===== config.mk =====
export PLATFORM = ihp-sg13g2
export DESIGN_NAME = imem_loader
export DESIGN_NICKNAME = d
export VERILOG_FILES = /design/src/rtl/imem_loader.sv
export SDC_FILE = /design/constraint.sdc
export NUM_CORES = 1
export LEC_CHECK = 0
export BUFFER_PORTS_ARGS = -buffer_cell sg13g2_buf_4
export CORE_MARGIN = 25
export CORE_UTILIZATION = 40
export CTS_CLUSTER_SIZE = 6
export DETAILED_ROUTE_END_ITERATION = 16
export GPL_TIMING_DRIVEN = 0
export PLACE_DENSITY = 0.62
export SETUP_SLACK_MARGIN = 0.5
export SYNTH_ARGS = -nofsm -noshare
export SYNTH_HDL_FRONTEND = slang
export SYNTH_SLANG_ARGS = --single-unit

===== constraint.sdc =====
create_clock -name clk -period 1.49 [get_ports clk]
set_input_delay 0 -clock clk [delete_from_list [all_inputs] [get_ports clk]]
set_output_delay 0 -clock clk [all_outputs]
set_load 0.005 [all_outputs]

===== src/rtl/imem_loader.sv =====
// Instruction memory loader: assembles a checksummed little-endian byte stream into 32-bit
// words, writes them to instruction memory and holds the CPU until the image verifies.
module imem_loader #(
    parameter int unsigned           ADDR_WIDTH = 32,
    parameter int unsigned           MAX_WORDS  = 1024,
    parameter logic [ADDR_WIDTH-1:0] BASE_ADDR  = '0
) (
    input  logic                  clk,
    input  logic                  rst,
    input  logic [7:0]            in_data,
    input  logic                  in_valid,
    output logic                  in_ready,
    input  logic                  start,
    output logic                  im_we,
    output logic [ADDR_WIDTH-1:0] im_addr,
    output logic [31:0]           im_wdata,
    output logic                  cpu_hold,
    output logic                  done,
    output logic                  error,
    output logic [15:0]           word_count
);

    typedef enum logic [2:0] {
        StIdle,
        StHdr,
        StData,
        StCsum,
        StDone,
        StErr
    } state_e;

    state_e      state_q;
    logic [1:0]  byte_cnt_q;
    logic [31:0] hdr_q;
    logic [31:0] word_q;
    logic [7:0]  csum_q;

    logic        accept;
    logic [7:0]  csum_nxt;
    logic [31:0] hdr_nxt;
    logic [31:0] word_nxt;
    logic        last_word;

    always_comb begin
        accept    = in_valid && in_ready;
        csum_nxt  = csum_q ^ in_data;
        // Bytes enter at the top and shift down, so byte 0 lands in [7:0] after four.
        hdr_nxt   = {in_data, hdr_q[31:8]};
        word_nxt  = {in_data, word_q[31:8]};
        last_word = ({16'd0, word_count} + 32'd1) == hdr_q;
    end

    always_ff @(posedge clk or negedge rst) begin
        if (!rst) begin
            state_q    <= StIdle;
            byte_cnt_q <= 2'd0;
            hdr_q      <= '0;
            word_q     <= '0;
            csum_q     <= '0;
            in_ready   <= 1'b0;
            im_we      <= 1'b0;
            im_addr    <= BASE_ADDR;
            im_wdata   <= '0;
            cpu_hold   <= 1'b1;
            done       <= 1'b0;
            error      <= 1'b0;
            word_count <= '0;
        end else begin
            im_we <= 1'b0;
            case (state_q)
                StIdle: begin
                    state_q  <= StHdr;
                    in_ready <= 1'b1;
                end
                StHdr: begin
                    if (accept) begin
                        hdr_q      <= hdr_nxt;
                        csum_q     <= csum_nxt;
                        byte_cnt_q <= byte_cnt_q + 2'd1;
                        if (byte_cnt_q == 2'd3) begin
                            if (hdr_nxt > MAX_WORDS) begin
                                state_q  <= StErr;
                                in_ready <= 1'b0;
                                error    <= 1'b1;
                            end else if (hdr_nxt == '0) begin
                                state_q <= StCsum;
                            end else begin
                                state_q <= StData;
                            end
                        end
                    end
                end
                StData: begin
                    if (accept) begin
                        word_q     <= word_nxt;
                        csum_q     <= csum_nxt;
                        byte_cnt_q <= byte_cnt_q + 2'd1;
                        if (byte_cnt_q == 2'd3) begin
                            im_we      <= 1'b1;
                            im_addr    <= BASE_ADDR + ADDR_WIDTH'({word_count, 2'b00});
                            im_wdata   <= word_nxt;
                            word_count <= word_count + 16'd1;
                            if (last_word) begin
                                state_q <= StCsum;
                            end
                        end
                    end
                end
                StCsum: begin
                    if (accept) begin
                        in_ready <= 1'b0;
                        if (in_data == csum_q) begin
                            state_q  <= StDone;
                            done     <= 1'b1;
                            cpu_hold <= 1'b0;
                        end else begin
                            state_q <= StErr;
                            error   <= 1'b1;
                        end
                    end
                end
                StDone, StErr: begin
                    if (start) begin
                        state_q    <= StHdr;
                        in_ready   <= 1'b1;
                        cpu_hold   <= 1'b1;
                        done       <= 1'b0;
                        error      <= 1'b0;
                        word_count <= '0;
                        csum_q     <= '0;
                        byte_cnt_q <= 2'd0;
                        hdr_q      <= '0;
                        word_q     <= '0;
                    end
                end
                default: begin
                    state_q  <= StIdle;
                    in_ready <= 1'b0;
                end
            endcase
        end
    end

endmodule

### Yosys cells after proc, flatten, opt, wreduce, memory -nomap -nowiden

Index checks and enable logic that the tools add are counted.

* equal/unequal tests: 19
* reduce and logical (&&, ||, !) cells: 19
* bitwise operators: 2
* $add $sub $neg: 3
* order comparisons: 1
* multiplexer cells: 48

Operator list (number)
* case mux 32 bit (2 select lines): 2
* 2-to-1 mux 32 bit: 3
* 2-to-1 mux 16 bit: 3
* == test 17 x 32 -> 1 bit: 1
* greater-than comparator 32 x 11 -> 1 bit, second input constant: 1
* zero test 32 bit: 1
* case mux 16 bit (2 select lines): 1
* 2-to-1 mux 3 bit: 8
* 2-to-1 mux 1 bit: 20
* != test 2 bit, second input constant: 10
* adder 16 x 1 -> 17 bit, second input constant: 1
* adder 16 x 1 -> 16 bit, second input constant: 1
* 2-to-1 mux 8 bit: 2
* case mux 8 bit (2 select lines): 1
* case mux 3 bit (5 select lines): 1
* AND reduction 7 bit: 2
* AND reduction 3 bit: 4
* == test 8 bit: 1
* AND reduction 4 bit: 2
* nonzero test 2 bit: 4
* XOR 8 bit: 1
* == test 3 x 2 -> 1 bit, second input constant: 2
* == test 3 bit, second input constant: 2
* AND reduction 6 bit: 1
* 14 further kinds: 17

* input port bits: 12
* output and inout port bits: 85
* flip-flop bits (word level): 146
* word-level logic and storage cells: 105

### Logic depth before layout (Yosys ltp)

Gate-level depths: netlist of run 1.

* word-level depth: 6
* depth in mapped cells: 11
* mapped depth without buffers: 7

### Least setup slack after synthesis of run 1

Ideal clock, no wire load.

* path type: register to register
* start: register word_count[5]
* end: register state_q[0]
* buffers on the path: 2
* cell stages (with the launch flop): 9
* path slack: 0.175 ns
* library setup time: 0.127 ns
* data arrival time: 1.188 ns
* period minus slack after synthesis: 1.315 ns
* required time: 1.363 ns
* cell sequence: dfrbpq_1 -> buf_4 -> and4_1 -> and3_1 -> buf_8 -> mux2_1 -> a221oi_1 -> nand4_1 -> a22oi_1

* word-level cells in the longest chain between the ends: 4

Ends and longest elaborated chain
* start, declared: line 20 `output logic [15:0] word_count`
* start signal, assigned: line 102 `word_count <= word_count + 16'd1;`
* adder 16 x 1 -> 17 bit: line 50 `last_word = ({16'd0, word_count} + 32'd1) == hdr_q;`
* == test 17 x 32 -> 1 bit: line 50
* != test 2 bit (no line)
* AND reduction 7 bit (no line)
* end signal, assigned: line 55 `state_q <= StIdle;`
* end signal, assigned: line 72 `state_q <= StHdr;`
* end signal, assigned: line 82 `state_q <= StErr;`
* end, declared: line 32 `state_e state_q;`

No other way between the ends.
A chain may end at the register's enable or synchronous reset.

### Worst setup path after layout of run 1

* start: register state_q[2]
* end: register word_count[2]

* word-level cells in the longest chain between the ends: 4
* elaborated cells between the ends (all ways): 10
* classes of those cells: eq/ne: 6; mux: 1; reduce/logical: 3

Ends and longest elaborated chain
* == test 3 bit: line 70 `case (state_q)`
* OR reduction 2 bit: line 70
* != test 2 bit (no line) or nonzero test 2 bit (tied branches)
* AND reduction 4 bit (no line)

Parallel ways exist; a longest one is shown, timed or not.

==> flow_metrics.py, run 1 <==
metrics = {
    "pwr": {
        "internal_power_mw": 10.8,
        "power.leakage_nw": 915,
        "pwr-share-clk": 0.334,
        "switching_share": 0.218,
        "power_frac_seq": 0.458,
        "pwr-share-comb": 0.208,
        "p_switching_mw": 3.00,
        "ir_worst_vdd_v": 0.00650,
        "cellPowerDensity_mw_per_mm2": 697,
    },
    "global_routing": {
        "grt_pass1_wl_um": 46600,
        "grt_overflow": 0,
        "antenna_found_initial": 0,
        "grt_max_degree": 17,
        "grt_usage": 0.0791,
        "grt_pass1_vias": 6481,
    },
    "die": {
        "core_mm2": 0.0305,
        "n_tap_cell": 0,
        "num_rows": 46,
        "die_w_um": 226,
        "start_util": 0.406,
        "dieArea_mm2": 0.0510,
        "die_h_um": 226,
        "pin_count": 97,
    },
    "clock_network": {
        "h-tree-depth": 5,
        "cts_buffer_depth": 3,
        "cts_sinks": 138,
        "clk_root_buffer_cell": "buf_8",
        "cts_tree": "built",
        "path_clk_slew_ns": 0.03,
        "numCtsBuffers": 49,
        "clock_latency_ns": 0.37,
    },
    "route": {
        "first_pass_iters": 5,
        "wl_um": 32500,
        "num_vias": 6412,
        "drt-wirelength-per-cell_um": 31.9,
        "drt_iter0_markers": 510,
        "routed_via_density": 6.29,
        "postRouteAntennaNets": 0,
        "route.detailed.drc": 0,
    },
    "place": {
        "dp_hpwl_um": 20000,
        "placement.io_buffers": 72,
        "gp_congestion": 0.541,
    },
    "critical_path": {
        "rr_endpoint": "word_count[2]",
        "critPathKind": "reg -> reg",
        "critPathLaunchType": "flip-flop",
        "reg2reg_from": "state_q[2]",
        "crit_arrival_ns": 1.84,
        "crit_required_ns": 1.72,
        "ff2ff_path_depth": 13,
        "crit_fanout": 6,
        "timing.reg2reg.setup_slack_ns": -0.12,
        "end_kind": "flip-flop",
    },
    "layout": {
        "layout-drive-gt1-share": 0.328,
        "fin_nets": 1023,
        "nFillCells": 1329,
        "diodes": 0,
        "syn2layout_area_growth_pct": 59.9,
    },
    "min_path": {
        "hold_path_end": "state_q[1]",
        "min_path_cells": 4,
        "hp-class": "in -> reg",
        "min-delay-start": "in_valid",
    },
    "outcome": {
        "violations": "max-fanout violations, negative setup slack",
        "status": "finished with violations",
    },
    "timing": {
        "finalCritPeriodShare": 1.08,
        "finalHoldViolCount": 0,
        "fanout_violations": 1,
        "finClkSkew_ns": 0.0117,
        "setup_slack_ns": -0.117,
        "max_freq_mhz": 622,
        "finalMaxSlewViolations": 0,
        "fin_crit_ns": 1.61,
        "grt_setup_unrepaired": "true",
        "worstMarginPinSlew_ns": 0.378,
        "hold_ws_ns": 0.00710,
        "setup_viol": 64,
        "setup_tns_ns": -4.23,
        "maxSlewHeadroom": 0.849,
    },
    "yosys": {
        "syn_inst": 697,
        "synth_top_area_cell": "dfrbpq_1",
        "synth-main-ff-cell": "dfrbpq_1",
        "ys_types": 33,
        "synth_area_leaders": "dfrbpq_1 (55%), mux2_1 (7.8%), o21ai_1 (7.8%)",
        "ys_ff_latch": 138,
        "yosysTopAreaCellShare": 0.547,
        "syn_area_mm2": 0.0124,
        "yosysSeqAreaShare": 0.547,
        "yosys_warnings": 1,
        "avgSynthCellArea_um2": 17.7,
    },
    "run": {
        "drv_cap": 0,
    },
}
-- cell usage after synthesis (2+ instances only) --
library cell / n
inv_1: 42
a21o_1: 8
o21ai_1: 106
xnor2_1: 8
buf_1: 36
buf_2: 19
nand2b_1: 15
nand4_1: 4
buf_4: 20
nand3_1: 44
a21oi_1: 22
nor4_1: 12
buf_8: 2
and2_1: 12
a22oi_1: 5
and4_1: 9
nor2_1: 23
nand2_1: 78
dfrbpq_1: 138
mux2_1: 53
xor2_1: 13
nor2b_1: 5
nor3_1: 3
nand3b_1: 9
or4_1: 2
a221oi_1: 2
-- metrics by stage --
stage | std cells | instance area (um^2) | setup WS, ns | power [mW] | util
2_1_floorplan | 712 | 12900 | 0.175 | 7.39 | -
3_3_place_gp | 784 | 13900 | -0.105 | 7.83 | 0.458
3_5_place_dp | 845 | 14400 | -0.509 | 7.98 | 0.472
4_1_cts | 980 | 18600 | -0.0941 | 13.3 | 0.611
5_1_grt | 1019 | 19800 | -0.202 | 14.2 | 0.649
6_report | 1019 | 19800 | -0.117 | 13.8 | 0.649
-- cell type report --
cell class | count | area (um^2) | area share
clock inverter | 10 | 54.4 | 0.00276
buffer | 77 | 1570 | 0.0796
inverter | 43 | 274 | 0.0139
sequential | 138 | 6770 | 0.343
clock buffer | 49 | 1500 | 0.0761
timing repair buffer | 248 | 4600 | 0.233
tie | 16 | 116 | 0.00588
multi-input combinational | 438 | 4860 | 0.246
-- kinds of logic after synthesis --
| kind of cell | synth area share |
|---|---|
| muxes | 0.0778 |
| xor gates and xnor gates | 0.0247 |
| other | 0.000587 |
| AOI/OAI and AO/OA | 0.109 |
| and+or+nand+nor | 0.159 |
| buffers and inverters | 0.0818 |
| DFF | 0.547 |
-- cell usage in the layout, fill, tap and decap left out, drive strengths merged, types with 5 or more instances in the layout --
cell           n
nor2b          5
nor2          24
a21oi         22
nor4          13
dfrbpq       138
nand3         44
nand3b         9
nand2         78
and4           9
o21ai        106
and2          12
buf          357
dlygate4sd3   17
xor2          13
nand2b        15
xnor2          8
inv           53
a22oi          5
mux2          53
a21o           8
tielo         16
-- power by group through the flow --
stage	clock [mW]	sequential, mW	combinational, mW
2_1_floorplan	0	6.18	1.21
3_3_place_gp	0	6.28	1.55
3_5_place_dp	0	6.30	1.67
4_1_cts	4.58	6.27	2.48
5_1_grt	4.79	6.36	3.04
6_report	4.60	6.31	2.86
-- registers in the layout, summed over array words and instances, names as in the netlist --
register    flops
im_we           1
done            1
byte_cnt_q      2
im_addr        16
im_wdata       32
in_ready        1
error           1
state_q         3
word_q         24
cpu_hold        1
hdr_q          32
word_count     16
csum_q          8
-- worst max path at each step --
| stage | depth (start not counted) | endpoint | start |
|---|---|---|---|
| final | 13 | word_count[2] | state_q[2] |
| after global routing | 11 | state_q[0] | word_count[1] |
| after CTS | 10 | state_q[0] | word_count[1] |
| after detailed placement | 12 | im_wdata[29] | state_q[2] |
| after global placement | 8 | state_q[0] | word_count[0] |
| after floorplan | 8 | state_q[0] | word_count[0] |
-- critical path: stages, from the launching register on --
cell      delay, ns
dfrbpq_1       0.19
buf_8          0.09
buf_16         0.07
nand3b_1       0.18
nor2_2         0.10
buf_8          0.09
nand3_1        0.12
buf_8          0.13
buf_16         0.08
buf_16         0.07
inv_16         0.03
buf_1          0.09
nand3_1        0.12
o21ai_1        0.11
-- layer usage --
metal	global-route usage	wire length, um
Metal5	0	102
Metal2	0.203	17600
Metal4	0.00548	1430
Metal3	0.118	13400
-- what timing repair did --
item	4_1_cts	5_1_grt
endpoints found under the hold margin	35	0
hold buffers	17	0
setup buffers	59	39
pin swaps	37	51
gates resized for setup	214	105
setup endpoints to repair	138	138
Note: power is estimated with default switching activity, not from simulation.
==> run 2: changes to the inputs <==
--- a/config.mk
+++ b/config.mk
@@ -12,6 +12,7 @@
 export DETAILED_ROUTE_END_ITERATION = 16
 export GPL_TIMING_DRIVEN = 0
 export PLACE_DENSITY = 0.62
+export REMOVE_ABC_BUFFERS = 1
 export SETUP_SLACK_MARGIN = 0.5
 export SYNTH_ARGS = -nofsm -noshare
 export SYNTH_HDL_FRONTEND = slang
==> flow_metrics.py, run 2 (synthesized netlist as in run 1, its figures left out) <==
metrics = {
    "critical_path": {
        "critPathKind": "reg -> reg",
        "cp_slowest_cell": "dfrbpq_2",
        "startpoint": "state_q[2]",
        "end_kind": "flip-flop",
        "cpPeakStageDelay_ns": 0.19,
        "reg2reg_from": "state_q[2]",
        "crit_arrival_ns": 1.84,
        "crit_path_cell_trace": "buf_8, nand3b_1, nor2_2, buf_8, buf_16, nand3_1, buf_4, buf_8, buf_16, and2_2, buf_8, buf_8, nor2_2, a21oi_1",
        "crit_top_cell": "buf_8",
        "crit_required_ns": 1.74,
        "critPathLaunchType": "flip-flop",
        "crit_fanout": 8,
    },
    "route": {
        "route.detailed.drc": 0,
        "postRouteAntennaNets": 0,
        "drt_iter0_markers": 422,
        "num_vias": 6004,
        "drt-wirelength-per-cell_um": 30.8,
        "wl_um": 29400,
        "routed_via_density": 6.31,
        "first_pass_iters": 4,
    },
    "pwr": {
        "cellPowerDensity_mw_per_mm2": 750,
        "p_switching_mw": 2.83,
        "ir_worst_vdd_v": 0.0190,
        "internal_power_mw": 10.4,
        "switching_share": 0.213,
        "pwr-share-comb": 0.182,
        "power_frac_seq": 0.473,
        "power.leakage_nw": 988,
        "pwr-share-clk": 0.344,
    },
    "layout": {
        "final_cell_area_mm2": 0.0177,
        "diodes": 0,
        "final_cell_mix": "dfrbpq_1 (123), o21ai_1 (106), buf_4 (91), buf_8 (77), nand2_1 (68)",
        "syn2layout_area_growth_pct": 43.0,
        "fin_nets": 956,
        "largestRegisters": "hdr_q (32), im_wdata (32), word_q (24)",
        "layout_commonest_cell": "dfrbpq_1",
        "layout-drive-gt1-share": 0.305,
    },
    "place": {
        "placement.io_buffers": 80,
        "postPlaceCellArea_mm2": 0.0135,
        "gp_congestion": 0.507,
        "place_ws_ns": -1.18,
        "dp_hpwl_um": 19300,
    },
    "clock_network": {
        "cts_sinks": 138,
        "path_clk_slew_ns": 0.03,
        "cts_tree": "built",
        "h-tree-depth": 5,
        "clk_root_buffer_cell": "buf_8",
        "numCtsBuffers": 49,
        "cts_buffer_depth": 3,
        "hold_buffers": 11,
        "clock_latency_ns": 0.38,
    },
    "global_routing": {
        "antenna_found_initial": 0,
        "grt_pass1_wl_um": 43700,
        "grt_overflow": 0,
        "grt_pass1_vias": 5989,
        "grt_max_degree": 17,
        "grt_usage": 0.0748,
    },
    "timing": {
        "setup_slack_ns": -0.0963,
        "max_freq_mhz": 630,
        "grt_setup_unrepaired": "true",
        "finalMaxSlewViolations": 0,
        "fin_crit_ns": 1.59,
        "setup_viol": 51,
        "fanout_violations": 1,
        "finalCritPeriodShare": 1.06,
        "worstMarginPinSlew_ns": 0.317,
        "finClkSkew_ns": 0.0172,
        "maxSlewHeadroom": 0.874,
        "finalHoldViolCount": 0,
    },
    "die": {
        "pin_count": 97,
        "num_rows": 46,
        "core_mm2": 0.0305,
        "n_tap_cell": 0,
        "dieArea_mm2": 0.0510,
        "start_util": 0.406,
        "die_w_um": 226,
        "die_h_um": 226,
    },
    "min_path": {
        "min-delay-start": "in_valid",
        "hp-class": "in -> reg",
    },
    "run": {
        "drv_cap": 0,
    },
    "outcome": {
        "status": "finished with violations",
        "violations": "max-fanout violations, negative setup slack",
    },
}
-- run 2: cell type report --
| type | count | area, um^2 |
|---|---|---|
| clock inverters | 10 | 54.4 |
| flip-flops and latches | 138 | 6790 |
| tie cells | 16 | 116 |
| multi-input cells | 438 | 4740 |
| inverters | 43 | 269 |
| clock buffers | 49 | 1500 |
| fillers | 1483 | 12800 |
| repair buffers | 258 | 4200 |
-- run 2: worst paths after layout --
check                                       to  slack (ns)  cells after the start
worst min register to register     im_addr[10]        0.28                      2
worst max register to register  word_count[12]        -0.1                     14
worst max-delay path            word_count[12]        -0.1                     14
worst min-delay path                state_q[1]        0.03                      4
max in group asynchronous          im_wdata[8]        0.53                      6
min in group asynchronous        word_count[2]        0.36                      3
-- run 2: stage by stage --
step / hold slack, ns / std cells / total power [mW] / setup TNS, ns / utilization
floorplan: 0.0970 / 635 / 7.19 / -128.87 / -
global placement: 0.205 / 715 / 7.62 / -239.04 / 0.422
detailed placement: 0.205 / 799 / 7.77 / -48.45 / 0.442
CTS: -0.0649 / 926 / 13.0 / -0.829 / 0.562
global route: 0.00481 / 952 / 13.7 / -8.97 / 0.580
finish: 0.0269 / 952 / 13.3 / -2.39 / 0.580
-- run 2: critical path, delay by kind of cell, from the launching register on --
kind            cells  cell delay [ns]
buf+inv             8             0.71
compound gates      1             0.06
flops               1             0.19
simple gates        5             0.51
-- run 2: per-layer routing --
layer | GRT usage | routed length (um) | vias up
Metal3 | 0.109 | 12000 | 209
Metal2 | 0.198 | 16000 | 2843
Metal1 | - | - | 2950
Metal5 | 0 | 2 | -
Metal4 | 0.00240 | 1270 | 2
-- run 2: power by group through the flow --
stage | Combinational (mW) | Sequential (mW) | Clock, mW
after floorplan | 1.00 | 6.19 | 0
after global placement | 1.34 | 6.28 | 0
after detailed placement | 1.49 | 6.28 | 0
after CTS | 2.16 | 6.25 | 4.58
after global routing | 2.60 | 6.32 | 4.79
final | 2.41 | 6.27 | 4.56
-- run 2: timing repair --
item	CTS	global route
hold endpoints to repair	37	1
setup buffers	57	26
setup endpoints to repair	138	185
pin swaps	70	19
resized for setup	228	51
==> run 3: changes to the inputs <==
--- a/config.mk
+++ b/config.mk
@@ -6,12 +6,14 @@
 export NUM_CORES = 1
 export LEC_CHECK = 0
 export BUFFER_PORTS_ARGS = -buffer_cell sg13g2_buf_4
+export CELL_PAD_IN_SITES_DETAIL_PLACEMENT = 1
+export CELL_PAD_IN_SITES_GLOBAL_PLACEMENT = 1
 export CORE_MARGIN = 25
 export CORE_UTILIZATION = 40
 export CTS_CLUSTER_SIZE = 6
 export DETAILED_ROUTE_END_ITERATION = 16
 export GPL_TIMING_DRIVEN = 0
-export PLACE_DENSITY = 0.62
+export PLACE_DENSITY = 0.74
 export REMOVE_ABC_BUFFERS = 1
 export SETUP_SLACK_MARGIN = 0.5
 export SYNTH_ARGS = -nofsm -noshare
==> flow_metrics.py, run 3 (synthesized netlist as in run 1, its figures left out) <==
metrics = {
    "outcome": {
        "status": "finished with violations",
        "violations": "max-fanout violations, negative setup slack",
    },
    "timing": {
        "fanout_violations": 1,
        "max_freq_mhz": 584,
        "maxSlewHeadroom": 0.872,
        "grt_setup_unrepaired": "true",
        "setup_viol": 61,
        "finalCritPeriodShare": 1.15,
        "finalHoldViolCount": 0,
        "setup_slack_ns": -0.223,
        "finClkSkew_ns": 0.0226,
        "worstMarginPinSlew_ns": 0.321,
        "finalMaxSlewViolations": 0,
        "fin_crit_ns": 1.71,
    },
    "place": {
        "gp_congestion": 0.518,
        "placement.io_buffers": 80,
        "place_ws_ns": -0.776,
        "dp_hpwl_um": 20400,
    },
    "layout": {
        "largestRegisters": "hdr_q (32), im_wdata (32), word_q (24)",
        "layout_commonest_cell": "dfrbpq_1",
        "final_cell_mix": "dfrbpq_1 (117), o21ai_1 (106), buf_4 (86), buf_8 (80), buf_1 (73)",
        "diodes": 0,
        "syn2layout_area_growth_pct": 42.4,
        "fin_nets": 952,
        "layout-drive-gt1-share": 0.310,
        "final_util": 0.578,
    },
    "critical_path": {
        "crit_fanout": 8,
        "critPathKind": "reg -> reg",
        "timing.reg2reg.setup_slack_ns": -0.22,
        "end_kind": "flip-flop",
        "cpPeakStageDelay_ns": 0.26,
        "cp_slowest_cell": "a221oi_1",
        "crit_required_ns": 1.75,
        "rr_endpoint": "state_q[0]",
        "critPathLaunchType": "flip-flop",
        "crit_family": "simple AND/OR/NAND/NOR gates",
        "ff2ff_path_depth": 7,
        "reg2reg_from": "word_count[0]",
        "crit_path_cell_trace": "nand3_1, buf_2, a21o_1, a221oi_1, and4_1, nand4_1, a22oi_1",
        "crit_arrival_ns": 1.97,
        "cp_num_buf_inv": 1,
    },
    "global_routing": {
        "grt_pass1_vias": 6498,
        "grt_overflow": 0,
        "grt_usage": 0.0903,
        "antenna_found_initial": 0,
        "grt_max_degree": 17,
        "grt_pass1_wl_um": 51900,
    },
    "clock_network": {
        "cts_sinks": 138,
        "hold_buffers": 9,
        "path_clk_slew_ns": 0.04,
        "clock_latency_ns": 0.39,
        "clk_root_buffer_cell": "buf_8",
        "cts_buffer_depth": 3,
        "cts_tree": "built",
        "h-tree-depth": 5,
        "numCtsBuffers": 49,
    },
    "route": {
        "wl_um": 38800,
        "first_pass_iters": 4,
        "route.detailed.drc": 0,
        "wl_metal2_um": 20900,
        "metal4WireLength_um": 2900,
        "postRouteAntennaNets": 0,
        "metal3_length_um": 15000,
        "drt_iter0_markers": 554,
        "drt-wirelength-per-cell_um": 41.0,
        "num_vias": 6677,
        "routed_via_density": 7.04,
    },
    "min_path": {
        "hold_path_end": "state_q[1]",
        "hp-class": "in -> reg",
        "min_path_cells": 4,
        "min-delay-start": "in_valid",
    },
    "pwr": {
        "cellPowerDensity_mw_per_mm2": 769,
        "power.leakage_nw": 874,
        "ir_worst_vdd_v": 0.0137,
    },
    "die": {
        "die_h_um": 226,
        "die_w_um": 226,
        "start_util": 0.406,
        "n_tap_cell": 0,
        "pin_count": 97,
        "dieArea_mm2": 0.0510,
        "core_mm2": 0.0305,
        "num_rows": 46,
    },
    "run": {
        "drv_cap": 0,
    },
}
[run 3: worst register-to-register path, stage delays in order (launching register included)]
cell      delay, ns
dfrbpq_2       0.22
nand3_1        0.19
buf_2          0.19
a21o_1         0.14
a221oi_1       0.26
and4_1         0.25
nand4_1        0.21
a22oi_1        0.13
[run 3: timing repair]
action,CTS,global route
endpoints found under the hold margin,38,1
pin swaps,53,22
setup buffers,61,18
endpoints found under the setup margin,138,139
resized for setup,244,39
[run 3: layout make-up]
class                           instances  area (um^2)
Multi-Input combinational cell        438         4790
Timing Repair Buffer                  254         4080
Clock buffer                           49         1500
Tie cell                               16          116
Fill cell                            1868        12900
Inverter                               43          269
Sequential cell                       138         6800
Clock inverter                         10         54.4
[run 3: through the flow]
stage | power, mW | cell area, um^2 | hold WS (ns) | TNS, ns | cells
floorplan | 7.19 | 11700 | 0.0970 | -128.87 | 635
CTS | 13.0 | 17300 | -0.0717 | -0.532 | 930
detailed placement | 7.82 | 13500 | 0.210 | -43.50 | 801
global route | 13.9 | 17600 | -0.0264 | -9.22 | 948
finish | 13.5 | 17600 | 0.00297 | -5.27 | 948
global placement | 7.64 | 12900 | 0.203 | -241.41 | 715
[run 3: report_power, final]
part | internal [mW] | switching (mW)
combinational | 1.15 | 1.31
clock | 3.20 | 1.50
sequential | 5.92 | 0.449
[run 3: metal layers]
| metal | share of wire | GRT usage | vias up |
|---|---|---|---|
| Metal1 | - | - | 2961 |
| Metal2 | 0.54 | 0.242 | 3377 |
| Metal3 | 0.39 | 0.127 | 339 |
| Metal4 | 0.075 | 0.00574 | 0 |
| Metal5 | 0 | 0 | - |
[run 3: how the worst max path moves through the flow]
stage	start	endpoint	slack [ns]	depth (start not counted)
2_1_floorplan	state_q[2]	word_count[1]	-1.89	7
3_3_place_gp	state_q[2]	word_count[1]	-3.48	7
3_5_place_dp	state_q[2]	word_count[1]	-0.78	14
4_1_cts	state_q[2]	word_count[11]	-0.05	13
5_1_grt	word_count[0]	state_q[0]	-0.24	7
6_report	word_count[0]	state_q[0]	-0.22	7
